==> config.mk <==
export PLATFORM = ihp-sg13g2
export DESIGN_NAME = fetch_unit
export DESIGN_NICKNAME = d
export VERILOG_FILES = /design/src/rtl/riscv_pkg.sv /design/src/rtl/pc_next_mux.sv /design/src/rtl/fetch_unit.sv
export SDC_FILE = /design/constraint.sdc
export NUM_CORES = 1
export LEC_CHECK = 0
export ABC_AREA = 1
export BUFFER_PORTS_ARGS = -buffer_cell sg13g2_buf_2
export CAP_MARGIN = 0
export CORE_MARGIN = 20
export CORE_UTILIZATION = 47
export CTS_CLUSTER_DIAMETER = 40
export DETAILED_ROUTE_END_ITERATION = 10
export PLACE_DENSITY = 0.79
export SETUP_SLACK_MARGIN = 0.05
export SLEW_MARGIN = 15
export SYNTH_ARGS = -nofsm -noshare
export SYNTH_HDL_FRONTEND = slang
export SYNTH_SLANG_ARGS = --single-unit
==> constraint.sdc <==
create_clock -name clk -period 2.8 [get_ports clk]
set_clock_uncertainty 0.05 [all_clocks]
set_input_delay 0 -clock clk [delete_from_list [all_inputs] [get_ports clk]]
set_output_delay 0 -clock clk [all_outputs]
set_load 0.05 [all_outputs]
==> src/rtl/riscv_pkg.sv <==
// Shared RISC-V core definitions: next-PC select encodings, NOP word and fetch FSM states.
package riscv_pkg;

  localparam int unsigned XLEN    = 32;
  localparam int unsigned PCSRC_W = 2;

  localparam logic [PCSRC_W-1:0] PCSRC_PLUS4  = 2'b00;
  localparam logic [PCSRC_W-1:0] PCSRC_BRANCH = 2'b01;
  localparam logic [PCSRC_W-1:0] PCSRC_JALR   = 2'b10;

  localparam logic [XLEN-1:0] NOP = 32'h0000_0013;

  typedef enum logic [1:0] {
    ST_IDLE = 2'b00,
    ST_REQ  = 2'b01,
    ST_WAIT = 2'b10,
    ST_HOLD = 2'b11
  } fetch_state_e;

endpackage

==> src/rtl/pc_next_mux.sv <==
// Combinational next-PC select: sequential, PC-relative branch/jal, or jalr target with bit 0 cleared.
module pc_next_mux
  import riscv_pkg::*;
(
  input  logic [XLEN-1:0]    pc,
  input  logic [PCSRC_W-1:0] pc_src,
  input  logic [XLEN-1:0]    imm_ext,
  input  logic [XLEN-1:0]    alu_result,
  output logic [XLEN-1:0]    next_pc
);

  // Encoding 2'b11 is unused by the controller and falls back to PC+4.
  always_comb begin
    next_pc = pc + XLEN'(4);
    case (pc_src)
      PCSRC_BRANCH: next_pc = pc + imm_ext;
      PCSRC_JALR:   next_pc = {alu_result[XLEN-1:1], 1'b0};
      default:      next_pc = pc + XLEN'(4);
    endcase
  end

endmodule

==> src/rtl/fetch_unit.sv <==
// Instruction fetch stage: PC register, imem request/response FSM and decoded-field outputs.
// Optional macro FETCH_MISALIGN_CHECK_EN adds a sticky misaligned-target flag that parks the fetch.
module fetch_unit
  import riscv_pkg::*;
#(
  parameter logic [XLEN-1:0] RESET_PC = 32'h0000_0000
) (
  input  logic                clk,
  input  logic                rst_n,
  input  logic [PCSRC_W-1:0]  PCSrc,
  input  logic [XLEN-1:0]     ImmExt,
  input  logic [XLEN-1:0]     ALUResult,
  input  logic                commit,
  output logic                imem_req,
  output logic [XLEN-1:0]     imem_addr,
  input  logic                imem_ready,
  input  logic                imem_rvalid,
  input  logic [XLEN-1:0]     imem_rdata,
  output logic                instr_valid,
  output logic [XLEN-1:0]     Instr,
  output logic [6:0]          OP,
  output logic [2:0]          funct3,
  output logic [6:0]          funct7,
  output logic [XLEN-1:0]     PC,
  output logic [XLEN-1:0]     PCPlus4,
  output logic [XLEN-1:0]     retired
`ifdef FETCH_MISALIGN_CHECK_EN
  ,
  output logic                misalign_err
`endif
);

  fetch_state_e    state_q, state_d;
  logic [XLEN-1:0] mux_pc;
  logic [XLEN-1:0] target_pc;
  logic            accept_c;
  logic            misalign_c;

  logic            req_d, valid_d;
  logic [XLEN-1:0] instr_d, pc_d, pc_plus4_d, retired_d;
`ifdef FETCH_MISALIGN_CHECK_EN
  logic            misalign_d;
`endif

  pc_next_mux u_pc_next_mux (
    .pc         (PC),
    .pc_src     (PCSrc),
    .imm_ext    (ImmExt),
    .alu_result (ALUResult),
    .next_pc    (mux_pc)
  );

  // Without the check, targets are silently word-aligned; with it, they are kept and flagged.
`ifdef FETCH_MISALIGN_CHECK_EN
  assign target_pc  = mux_pc;
  assign misalign_c = |mux_pc[1:0];
`else
  assign target_pc  = {mux_pc[XLEN-1:2], 2'b00};
  assign misalign_c = 1'b0;
`endif

  // A parked HOLD has instr_valid low, so commits there are never accepted.
  assign accept_c = (state_q == ST_HOLD) && instr_valid && commit;

  always_comb begin
    state_d = state_q;
    case (state_q)
      ST_IDLE: state_d = ST_REQ;
      ST_REQ:  if (imem_ready)  state_d = ST_WAIT;
      ST_WAIT: if (imem_rvalid) state_d = ST_HOLD;
      ST_HOLD: if (accept_c && !misalign_c) state_d = ST_REQ;
      default: state_d = ST_IDLE;
    endcase
  end

  always_comb begin
    req_d      = (state_d == ST_REQ);
    valid_d    = instr_valid;
    instr_d    = Instr;
    pc_d       = PC;
    pc_plus4_d = PCPlus4;
    retired_d  = retired;
`ifdef FETCH_MISALIGN_CHECK_EN
    misalign_d = misalign_err;
`endif
    if ((state_q == ST_WAIT) && imem_rvalid) begin
      instr_d = imem_rdata;
      valid_d = 1'b1;
    end
    if (accept_c) begin
      pc_d       = target_pc;
      pc_plus4_d = target_pc + XLEN'(4);
      retired_d  = retired + XLEN'(1);
      valid_d    = 1'b0;
`ifdef FETCH_MISALIGN_CHECK_EN
      if (misalign_c) misalign_d = 1'b1;
`endif
    end
  end

  always_ff @(posedge clk or negedge rst_n) begin
    if (!rst_n) begin
      state_q      <= ST_IDLE;
      imem_req     <= 1'b0;
      instr_valid  <= 1'b0;
      Instr        <= NOP;
      PC           <= RESET_PC;
      PCPlus4      <= RESET_PC + XLEN'(4);
      retired      <= '0;
`ifdef FETCH_MISALIGN_CHECK_EN
      misalign_err <= 1'b0;
`endif
    end else begin
      state_q      <= state_d;
      imem_req     <= req_d;
      instr_valid  <= valid_d;
      Instr        <= instr_d;
      PC           <= pc_d;
      PCPlus4      <= pc_plus4_d;
      retired      <= retired_d;
`ifdef FETCH_MISALIGN_CHECK_EN
      misalign_err <= misalign_d;
`endif
    end
  end

  assign imem_addr = PC;
  assign OP        = Instr[6:0];
  assign funct3    = Instr[14:12];
  assign funct7    = Instr[31:25];

endmodule

==> summary.md, run 1 <==
| Metric | Value |
|---|---|
| Worst R2R Setup Slack | -220 ps |
| Nets | around 1600 |
| Unrepaired setup endpoints after global routing | yes |
| Root Buffer | buf_8 |
| Slew @ Worst Pin | 244 ps |
| Chip height | between 200 and 250 um |
| Period utilization | 108% |
| Area Overhead vs Synth | 49.8% |
| Clock Latency Late Sink | about 370 ps |
| Die area | between 0.04 and 0.05 mm^2 |
| Int Power | 6.68 mW |
| First-pass GRT wire length | 53900 um |
| Area of the multi-input gates | 0.00604 mm^2 |
| Cell mode on critical path | nand2_2 |
| Die width | between 200 and 250 um |
| Final setup viols | 12 |
| Status | finished, violations left |
| NetSw | around 4.1 mW |
| Combinational power share | 42.8% |
| Highest metal used | Metal4 |
| VDD IR max | approximately 5 mV |
| Slew HR | about 90% |
| Arrival time worst endpoint | ~3200 ps |
| Mean number of vias per cell | 5.32 |
| Maxcap violations | 0 |
| Vias in the first global route | just under 8000 |
| Syn Inst Count | 905 |
| Crit path time final | 3020 ps |
| Post-DP Area | around 0.016 mm^2 |
| Metal4 routed WL | 1760 um |
| Commonest non-fill, non-tap cell in the layout | buf_2 |
| Worst slack, placed | -270 ps |
| Largest net degree at the start of global routing | 17 |
| Data required time at the worst endpoint | approximately 3000 ps |
| Htree depth | 5 |
| Unique cell type count in the Yosys netlist | 33 |
| Leak pwr | between 600 and 700 nW |
| Hold crit path type | primary input to flop |
| Crit path max fanout | 3 |
| Seq pwr share | 34.9% |
| WL final | 36900 um |
| FP Rows | between 40 and 50 |
| ANT nets after route | 0 |
| GRT overflow | 0 |
| DRC viols | 0 |
| Filler cells | 1218 |
| 1st-iter DRT viols | 420 |
| Final core occ | 73.1% |
| Ys Warns | 1 |
| Pins over their fanout limit | 1 |
| Slowest stage cell, crit path | dfrbpq_2 |
| IO Port Bufs | about 270 |
| DRT Metal2 WL | around 22000 um |
| Clock transition at path regs | about 20 ps |
| ANT cells | 0 |
| Commonest non-fill, non-tap cells in the layout | buf_2, buf_1, dfrbpq_1 |
| GRT Overall Usage | a little over a tenth |
| Post-route cell area | roughly 0.02 mm^2 |
| Number of CTS-inserted buffers | a little under 50 |
| Routed length on Metal3 | around 13000 um |
| Clock Sinks | roughly 130 |
| Fmax | between 0.3 and 0.4 GHz |
| Mean Syn Cell Area | about 15 um^2 |
| Detailed Place HPWL | 26800 um |
| Reg area | 0.00628 mm^2 |
| TritonCTS clock tree | built |
| Startpoint type of the worst setup path | flop |
| Post-synthesis register bit count | between 100 and 150 |
| Pre-antenna DRT Iters | 5 |
| Max clock buf depth | 3 |
| Power density over the cells | 540 mW/mm^2 |
| Clk pwr share | 22.3% |
| Ports | ~280 |
| Initial antenna violation count | 0 |
| CP endpoint kind | flop |
| Synthesized area | 0.0133 mm^2 |
| Setup ws final | -220 ps |
| Seq/Total Area, Yosys | between 40% and 50% |
| Share of cells above drive strength 1 | between 30 and 40% |
| GP Congestion | between 0.5 and 0.6 |
| CP peak stage delay | approximately 180 ps |
| Avg WL per Cell | approximately 25 um |
| Failing checks | max-fanout violations, negative setup slack |
| Starting density of the core | 48.8% |
| Crit Path Class | flop to flop |
| Final Hold Viols | 0 |
| Max Slew Vio Count | 0 |
| Tap Cells | 0 |
| Via count | between 7000 and 8000 |
| Core ar. | about 0.027 mm^2 |
| Switching share of power | ~38% |
[Yosys cell counts]
cell	instances	area, um^2
a21o_1	8	102
a21o_2	1	14.5
a21oi_1	61	553
a21oi_2	2	29.0
a22oi_1	2	21.7
and2_1	3	27.2
and3_1	2	25.4
buf_1	75	544
buf_4	4	58.1
buf_8	1	23.6
dfrbpq_1	128	6270
inv_1	95	517
inv_2	2	14.5
inv_4	2	21.8
mux2_1	33	599
nand2_1	125	907
nand2_2	17	185
nand2b_1	21	191
nand2b_2	2	29.0
nand3_1	52	472
nand3b_1	2	25.4
nand4_1	1	10.9
nor2_1	82	595
nor2_2	15	163
nor2b_1	32	290
nor2b_2	4	50.8
nor3_1	23	209
nor3_2	3	49.0
o21ai_1	47	426
or2_1	1	9.07
tielo	1	7.26
xnor2_1	40	581
xor2_1	18	261
[power groups by stage]
| stage | Sequential, mW | Combinational (mW) | Clock [mW] |
|---|---|---|---|
| 2_1_floorplan | 4.74 | 2.03 | 0 |
| 3_3_place_gp | 3.74 | 4.26 | 0 |
| 3_5_place_dp | 3.76 | 4.32 | 0 |
| 4_1_cts | 3.75 | 4.52 | 2.41 |
| 5_1_grt | 3.82 | 4.92 | 2.51 |
| 6_report | 3.75 | 4.60 | 2.39 |
[cell families after synthesis]
logic type | share of synthesized area [%]
buffers and inverters | 8.88
AOI/OAI and AO/OA | 8.63
DFF | 47.2
other | 0.0546
xor gates and xnor gates | 6.34
muxes | 4.51
and+or+nand+nor | 24.4
[routing by layer]
metal / GRT usage, % / vias up
Metal3: 14.5 / 252
Metal4: 0.332 / 0
Metal5: 0 / -
Metal2: 31.0 / 3551
Metal1: - / 4080
[critical path: cells and delay by family, from the launching register on]
kind	cells	cell delay [ps]
AOI/OAI and AO/OA	3	350
xor gates and xnor gates	1	140
DFF	1	180
and+or+nand+nor	28	2160
[through the flow]
stage | total power [mW] | cells | setup TNS, ps | hold WS (ps)
2_1_floorplan | 6.77 | 910 | -1180 | 31.5
3_3_place_gp | 8.01 | 1272 | -877 | 92.4
3_5_place_dp | 8.09 | 1272 | -1780 | 98.8
4_1_cts | 10.7 | 1477 | -670 | 7.94
5_1_grt | 11.2 | 1481 | -6600 | 12.6
6_report | 10.7 | 1481 | -1520 | 4.37
[timing repair]
action	CTS	global route
setup buffers	90	30
hold buffers	61	2
pin swaps	17	27
resized for setup	21	40
setup endpoints to repair	15	32
endpoints found under the hold margin	76	2
[worst paths after layout]
path,from,end,depth (start not counted)
setup / recovery,PC[2],PCPlus4[31],32
hold / removal,ALUResult[25],PC[25],6
setup reg to reg,PC[2],PCPlus4[31],32
hold reg to reg,retired[9],retired[9],1
max in group asynchronous,rst_n,PCPlus4[4],6
min in group asynchronous,rst_n,PCPlus4[23],2
[registers in the layout, indices dropped and copies added, names as in the netlist]
register / flops
instr_valid: 1
PC: 30
PCPlus4: 30
imem_req: 1
state_q: 2
Instr: 32
retired: 32
[cell type report]
cell class | instances | share of cell area [%]
multi-input cells | 597 | 30.3
flip-flops and latches | 128 | 31.6
clock buffers | 54 | 7.74
inverters | 99 | 2.83
tie cells | 6 | 0.219
repair buffers | 597 | 27.3
(Power assumes the default switching activity.)
==> inputs of run 2 (changes only) <==
ABC_AREA = default   (was 1)
CORE_UTILIZATION = 50   (was 47)
PLACE_DENSITY = 0.8   (was 0.79)
SLEW_MARGIN = 20   (was 15)
==> run 2 against run 1 <==
The flow still finishes with violations (max-fanout violations, negative setup slack). Design area is 19% higher. Register-to-register slack worse by 360 ps. Critical path type unchanged. Critical endpoint is now PCPlus4[30]. Wire length is 45% higher. Via count grew 42%. Worst hold slack improved by 11 ps.
==> summary.md, run 2 <==
| Metric | Value |
|---|---|
| Status | finished, violations left |
| Failing checks | max-fanout violations, negative setup slack |
| 1st-iter DRT viols | 1050 (+150%) |
| Commonest cells in the netlist | nand2_1, buf_1, o21ai_1 |
| Switching share of power | 39.6% (+1.8 points) |
| Root Buffer | buf_8 |
| CP startpoint | PC[7] |
| Unique cell type count in the Yosys netlist | 34 (+3.0%) |
| CP endpoint kind | flop |
| Max clock buf depth | 3 (unchanged) |
| GRT overflow | 0 (unchanged) |
| Final Hold Viols | 0 (unchanged) |
| Ports | 282 (unchanged) |
| Nets | 1926 (+22%) |
| DRC viols | 0 (unchanged) |
| Most used routing layer | Metal2 |
| Slew @ Worst Pin | 584 ps (+340 ps) |
| Hold crit path type | primary input to flop |
| Mean number of vias per cell | 6.13 (+15%) |
| Share of cells above drive strength 1 | 23.8% (-6.7 points) |
| GP Congestion | 0.562 (+6.4%) |
| Vias in the first global route | 10600 (+36%) |
| Maxcap violations | 0 (unchanged) |
| Number of CTS-inserted buffers | 49 (unchanged) |
| Reg-to-Reg Start | PC[7] |
| Power density over the cells | 473 mW/mm^2 (-13%) |
| Fmax | 0.296 GHz (-11%) |
| ANT cells | 0 (unchanged) |
| Post-route cell area | 0.0237 mm^2 (+19%) |
| Most common cell in the synthesized netlist | nand2_1 |
| Die area | 0.0494 mm^2 (+14%) |
| Int Power | 6.76 mW (+1.2%) |
| Slew HR | 76.7% (-14 points) |
| GRT Metal3 Usage | 18.0% (+3.4 points) |
| Commonest non-fill, non-tap cell in the layout | buf_1 |
| Crit path time final | 3380 ps (+361 ps) |
| GR Layer Usage Metal4 | 2.68% (+2.3 points) |
| Core ar. | 0.0323 mm^2 (+19%) |
| Ys Warns | 1 (unchanged) |
| Top flop regs | Instr: 32 flops, retired: 32 flops |
| Crit Path Class | flop to flop |
| ANT nets after route | 0 (unchanged) |
| Synth area leaders | dfrbpq_1, o21ai_1, nand2_1 |
| Pins over their fanout limit | 1 (unchanged) |
| Worst hold slack | 15.2 ps (+10.8 ps) |
| IO Port Bufs | 271 (unchanged) |
| Htree depth | 5 (unchanged) |
| Metal4 routed WL | 5810 um (+230%) |
| Startpoint type of the worst setup path | flop |
| Post-synth top flop | dfrbpq_1 |
| Final setup viols | 25 (+13) |
| Leak pwr | 738 nW (+17%) |
| Setup ws final | -581 ps (-361 ps) |
| WL final | 53400 um (+45%) |
| First-pass GRT wire length | 77200 um (+43%) |
| Post-DP Area | 0.0203 mm^2 (+23%) |
| VDD IR max | 8.96 mV (+79%) |
| Syn Inst Count | 1182 (+31%) |
| Max Slew Vio Count | 0 (unchanged) |
| Synthesized area | 0.0166 mm^2 (+25%) |
| Synth area leader | dfrbpq_1 |
| Starting density of the core | 51.3% (+2.5 points) |
| DRT Metal2 WL | 27600 um (+27%) |
| Pre-antenna DRT Iters | 5 (unchanged) |
| Combinational power share | 44.7% (+1.9 points) |
| Hold Path Origin | ALUResult[6] |
| Avg WL per Cell | 29.3 um (+18%) |
| Seq/Total Area, Yosys | 37.8% (-9.4 points) |
| Largest net degree at the start of global routing | 17 (unchanged) |
| Period utilization | 121% (+13 points) |
| Clock Latency Late Sink | 360 ps (about the same) |
| GRT Overall Usage | 13.6% (+2.6 points) |
| Initial antenna violation count | 0 (unchanged) |
| Yosys top cell area share | 37.8% (-9.4 points) |
| TritonCTS clock tree | built |
| Arrival time worst endpoint | 3540 ps (+330 ps) |
| Chip height | 222 um (+6.7%) |
| Crit path max fanout | 6 (+3) |
| Post-synthesis register bit count | 128 (unchanged) |
| Mean Syn Cell Area | 14.0 um^2 (-4.4%) |
| Clk pwr share | 22.1% (-0.2 points) |
| GR Util Metal2 | 36.2% (+5.2 points) |
| Via count | 11200 (+42%) |
| Clock transition at path regs | 20 ps (about the same) |
| Routed length on Metal3 | 20000 um (+50%) |
| NetSw | 4.44 mW (+9.1%) |
| Clock Sinks | 128 (unchanged) |
| FP Rows | 47 (+9.3%) |
| Seq pwr share | 33.2% (-1.7 points) |
| Data required time at the worst endpoint | 2960 ps (-30 ps) |
| Tap Cells | 0 (unchanged) |
| Die width | 222 um (+6.7%) |
| Commonest non-fill, non-tap cells in the layout | buf_1, buf_2, nand2_1 |
| Area Overhead vs Synth | 42.8% |
| Unrepaired setup endpoints after global routing | yes |
| Detailed Place HPWL | 35900 um (+34%) |
run 2: cell types whose count changed in the layout (fill, tap and decap cells not counted), moves of 21 or more:
| cell | delta |
|---|---|
| buf_1 | +128 |
| o21ai_1 | +85 |
| nand2_1 | +50 |
| inv_1 | -42 |
| nand2_2 | -42 |
| xnor2_1 | +30 |
| nor2_1 | -23 |
| a221oi_1 | +22 |
| buf_2 | +22 |
| and2_1 | +21 |
run 2: logic make-up after synthesis:
kind of cell,Yosys count,share of synthesized area [%]
and+or+nand+nor,424,22.4
AOI/OAI and AO/OA,273,16.5
buffers and inverters,204,8.91
DFF,128,37.8
xor gates and xnor gates,100,8.75
muxes,52,5.69
other,1,0.0437
run 2: routing by layer:
layer,part of all wire [%],vias up
Metal1,-,5354
Metal2,52,5142
Metal3,37,678
Metal4,11,16
Metal5,0.16,-
run 2: layout make-up:
class	instances	area, um^2
inverter	49	269
clock buffer	52	1530
timing repair buffer	740	6490
sequential	128	6290
fill	1426	8630
multi-input combinational	849	9080
tie	6	43.5
run 2: path summary, 6_finish.rpt:
check | endpoint | slack, ps | depth (start not counted)
worst min-delay path | PC[6] | 20 | 5
worst max register to register | PCPlus4[30] | -580 | 24
min in group asynchronous | Instr[1] | 180 | 2
max in group asynchronous | PCPlus4[27] | 1570 | 6
worst max-delay path | PCPlus4[30] | -580 | 24
worst min register to register | PCPlus4[20] | 230 | 2
run 2: critical path, stage by stage, from the launching register on:
cell and delay, ps:
dfrbpq_2 210, and2_1 110, a221oi_1 50, a221oi_1 210, a22oi_1 170, o21ai_1 170
buf_8 110, a22oi_1 110, buf_1 110, nor4_2 160, buf_2 140, a21oi_2 70
buf_1 70, o21ai_1 150, a21o_1 120, a21oi_1 70, a221oi_1 140, buf_2 130
nor4_1 50, or4_1 240, nand2_1 60, xnor2_1 120, a22oi_1 140, xor2_1 140
o21ai_1 130
run 2: power by group through the flow:
| stage | Combinational (mW) | Clock (mW) | Sequential, mW |
|---|---|---|---|
| 2_1_floorplan | 2.46 | 0 | 4.54 |
| 3_3_place_gp | 4.61 | 0 | 3.68 |
| 3_5_place_dp | 4.70 | 0 | 3.70 |
| 4_1_cts | 4.81 | 2.41 | 3.69 |
| 5_1_grt | 5.31 | 2.55 | 3.77 |
| 6_report | 5.01 | 2.47 | 3.71 |
run 2: through the flow:
step	utilization, %	setup TNS, ps	std cells	power (mW)	setup WS, ps
floorplan	-	-5280	1187	6.99	-720
global placement	62.7	-2250	1613	8.29	-391
detailed placement	62.7	-3250	1613	8.40	-476
CTS	72.4	-3010	1825	10.9	-440
global route	73.3	-12860	1824	11.6	-874
finish	73.3	-6910	1824	11.2	-581
run 2: what timing repair did:
action	4_1_cts	5_1_grt
pin swaps	38	43
resized for setup	14	60
hold buffers	44	0
endpoints found under the setup margin	20	36
setup buffers	118	51
endpoints found under the hold margin	50	0
==> inputs of run 3 (changes only) <==
SETUP_SLACK_MARGIN = default   (was 0.05)
==> run 3 against run 2 <==
The run still ends with max-fanout violations, negative setup slack unresolved. Power increased by 0.33%. Maximum frequency down 3.5%. Largest cell class unchanged. Flip-flop and latch count did not move. Global-route usage down 0.44 points. First-iteration DRC count decreased by 16%. Via count up 0.64%. Critical path depth decreased by 1. Non-clock buffer count decreased by 10. Largest power group unchanged. Highest routed layer unchanged. Setup slack got worse by 120 ps. Critical endpoint is now PCPlus4[31]. Worst hold slack better by 22 ps.
==> summary.md, run 3 (synthesis results as in run 2) <==
| Metric | Value |
|---|---|
| Status | finished, violations left |
| Failing checks | max-fanout violations, negative setup slack |
| Slew @ Worst Pin | 751 ps (+166 ps) |
| Leak pwr | 746 nW (+1.2%) |
| Crit Path Class | flop to flop |
| CP peak stage delay | 200 ps (-40 ps) |
| Chip height | 222 um (unchanged) |
| GRT Overall Usage | 13.2% (-0.44 points) |
| Filler cells | 1407 (-1.3%) |
| Clock transition at path regs | 30 ps (about the same) |
| Power density over the cells | 475 mW/mm^2 (+0.43%) |
| 1st-iter DRT viols | 879 (-16%) |
| First-pass GRT wire length | 75300 um (-2.4%) |
| Via count | 11300 (+0.64%) |
| CP startpoint | PC[2] |
| Die width | 222 um (unchanged) |
| Root Buffer | buf_8 |
| FP Rows | 47 (unchanged) |
| Clock Sinks | 128 (unchanged) |
| Ports | 282 (unchanged) |
| Setup ws final | -703 ps (-121 ps) |
| Crit path time final | 3500 ps (+121 ps) |
| Final setup viols | 27 (+8.0%) |
| Core ar. | 0.0323 mm^2 (unchanged) |
| Post-route cell area | 0.0237 mm^2 (about the same) |
| ANT nets after route | 0 (unchanged) |
| Die area | 0.0494 mm^2 (unchanged) |
| Commonest non-fill, non-tap cell in the layout | buf_1 |
| TritonCTS clock tree | built |
| Top flop regs | Instr: 32 flops, retired: 32 flops |
| Max clock buf depth | 3 (unchanged) |
| Period utilization | 125% (+4.3 points) |
| Slowest stage cell, crit path | dfrbpq_2 |
| Data required time at the worst endpoint | 2990 ps (+30 ps) |
| Reg-to-Reg Start | PC[2] |
| Fmax | 0.285 GHz (-3.5%) |
| Startpoint type of the worst setup path | flop |
| WL final | 52200 um (-2.2%) |
| CP endpoint kind | flop |
| Avg WL per Cell | 28.8 um (-1.7%) |
| DRC viols | 0 (unchanged) |
| Htree depth | 5 (unchanged) |
| Tap Cells | 0 (unchanged) |
| Levels on crit path | 23 (-4.2%) |
| Hold crit path type | primary input to flop |
| Max Slew Vio Count | 0 (unchanged) |
| Maxcap violations | 0 (unchanged) |
| Starting density of the core | 51.3% (unchanged) |
| Slew HR | 70.1% (-6.6 points) |
| Vias in the first global route | 10400 (-1.5%) |
| Area Overhead vs Synth | 42.7% (about the same) |
| GP Congestion | 0.538 (-4.3%) |
| Initial antenna violation count | 0 (unchanged) |
| Post-DP Area | 0.0202 mm^2 (-0.13%) |
| Arrival time worst endpoint | 3690 ps (+150 ps) |
| Non-filler instance count after layout | 1814 (-0.55%) |
| Share of cells above drive strength 1 | 24.6% (+0.79 points) |
| VDD IR max | 11.2 mV (+25%) |
| Clock Latency Late Sink | 370 ps (about the same) |
| GRT overflow | 0 (unchanged) |
| Largest net degree at the start of global routing | 17 (unchanged) |
| Crit path max fanout | 3 (-3) |
| Crit-path leading delay family | simple AND/OR/NAND/NOR gates |
| Final Hold Viols | 0 (unchanged) |
| Pins over their fanout limit | 1 (unchanged) |
| Pre-antenna DRT Iters | 5 (unchanged) |
| CP Buf/Inv Count | 4 (-1) |
| Worst-path cell chain | and2_2, nand3_1, buf_1, and4_1, buf_2, xnor2_1, xnor2_1, nand2_2, a221oi_1, buf_2, nand4_1, or2_1, nor4_2, nand4_1, buf_2, nor4_2, nand4_1, a221oi_1, and3_2, nand3b_1, a221oi_1, xor2_1, o21ai_1 |
| Hold path cells | 4 (-1) |
| Commonest non-fill, non-tap cells in the layout | buf_1, buf_2, nand2_1 |
| ANT cells | 0 (unchanged) |
| Number of CTS-inserted buffers | 49 (unchanged) |
| Nets | 1916 (-0.52%) |
| Detailed Place HPWL | 35700 um (-0.57%) |
| Reg2Reg Depth | 23 (-4.2%) |
| IO Port Bufs | 271 (unchanged) |
| Hold Path Origin | ALUResult[12] |
| Cells after DPL | 1609 (-0.25%) |
| Unrepaired setup endpoints after global routing | yes |
| Mean number of vias per cell | 6.21 (+1.2%) |
run 3: cell types whose count changed in the layout (fill, tap and decap cells not counted), moves of 2 or more:
| cell | previous run | this run |
|---|---|---|
| buf_1 | 377 | 367 |
| nand2_1 | 141 | 135 |
| nand2_2 | 9 | 15 |
| nor2_1 | 55 | 51 |
| nor2_2 | 8 | 12 |
| nor4_1 | 7 | 5 |
| nor4_2 | 11 | 13 |
run 3: worst paths after layout:
check | to | slack, ps
min in group asynchronous | PCPlus4[4] | 180
min | PC[12] | 40
max in group asynchronous | Instr[19] | 1600
max reg2reg | PCPlus4[31] | -700
max | PCPlus4[31] | -700
min reg2reg | PCPlus4[20] | 230
run 3: through the flow:
step                      power (mW)  setup TNS (ps)  hold slack [ps]  setup WS (ps)  utilization, %
after floorplan                 6.99           -5290             22.1           -721               -
after global placement          8.28           -2040             82.5           -387            62.6
after detailed placement        8.39           -3270             89.4           -473            62.6
after CTS                       11.0           -5380             18.2           -465            72.0
after global routing            11.7          -12950             45.3           -849            73.2
final                           11.2           -8100             37.0           -703            73.2
run 3: worst reg2reg max path: cells and delay by family, from the launching register on:
kind | cells | stage delay [ps]
AO/OA/AOI/OAI | 4 | 520
flip-flops | 1 | 200
buffers and inverters | 4 | 450
XOR/XNOR | 3 | 480
AND/OR/NAND/NOR | 12 | 1690
run 3: final cells by class:
| type | instances | area [um^2] | area share [%] |
|---|---|---|---|
| multi-input combinational | 849 | 9140 | 38.6 |
| timing repair buffer | 730 | 6400 | 27.1 |
| sequential | 128 | 6290 | 26.6 |
| clock buffer | 52 | 1530 | 6.45 |
| inverter | 49 | 269 | 1.13 |
| tie | 6 | 43.5 | 0.184 |
run 3: layer usage:
metal | global-route usage (%) | vias to the layer above | wire length, um | part of all wire, %
Metal1 | - | 5330 | - | -
Metal2 | 36.2 | 5240 | 27600 | 53
Metal3 | 17.6 | 685 | 19800 | 38
Metal4 | 1.06 | 7 | 4820 | 9.2
Metal5 | 0 | - | 42 | 0.080
run 3: report_power, final:
group | total (mW) | internal (mW) | switching [mW]
registers | 3.73 | 3.36 | 0.363
clock network | 2.44 | 1.70 | 0.732
logic | 5.07 | 1.72 | 3.35
run 3: repair_timing:
| action | CTS | global route |
|---|---|---|
| hold buffers | 44 | 0 |
| setup endpoints to repair | 18 | 40 |
| gates resized for setup | 27 | 60 |
| pin swaps | 47 | 62 |
| setup buffers | 96 | 63 |
| hold endpoints to repair | 44 | 0 |
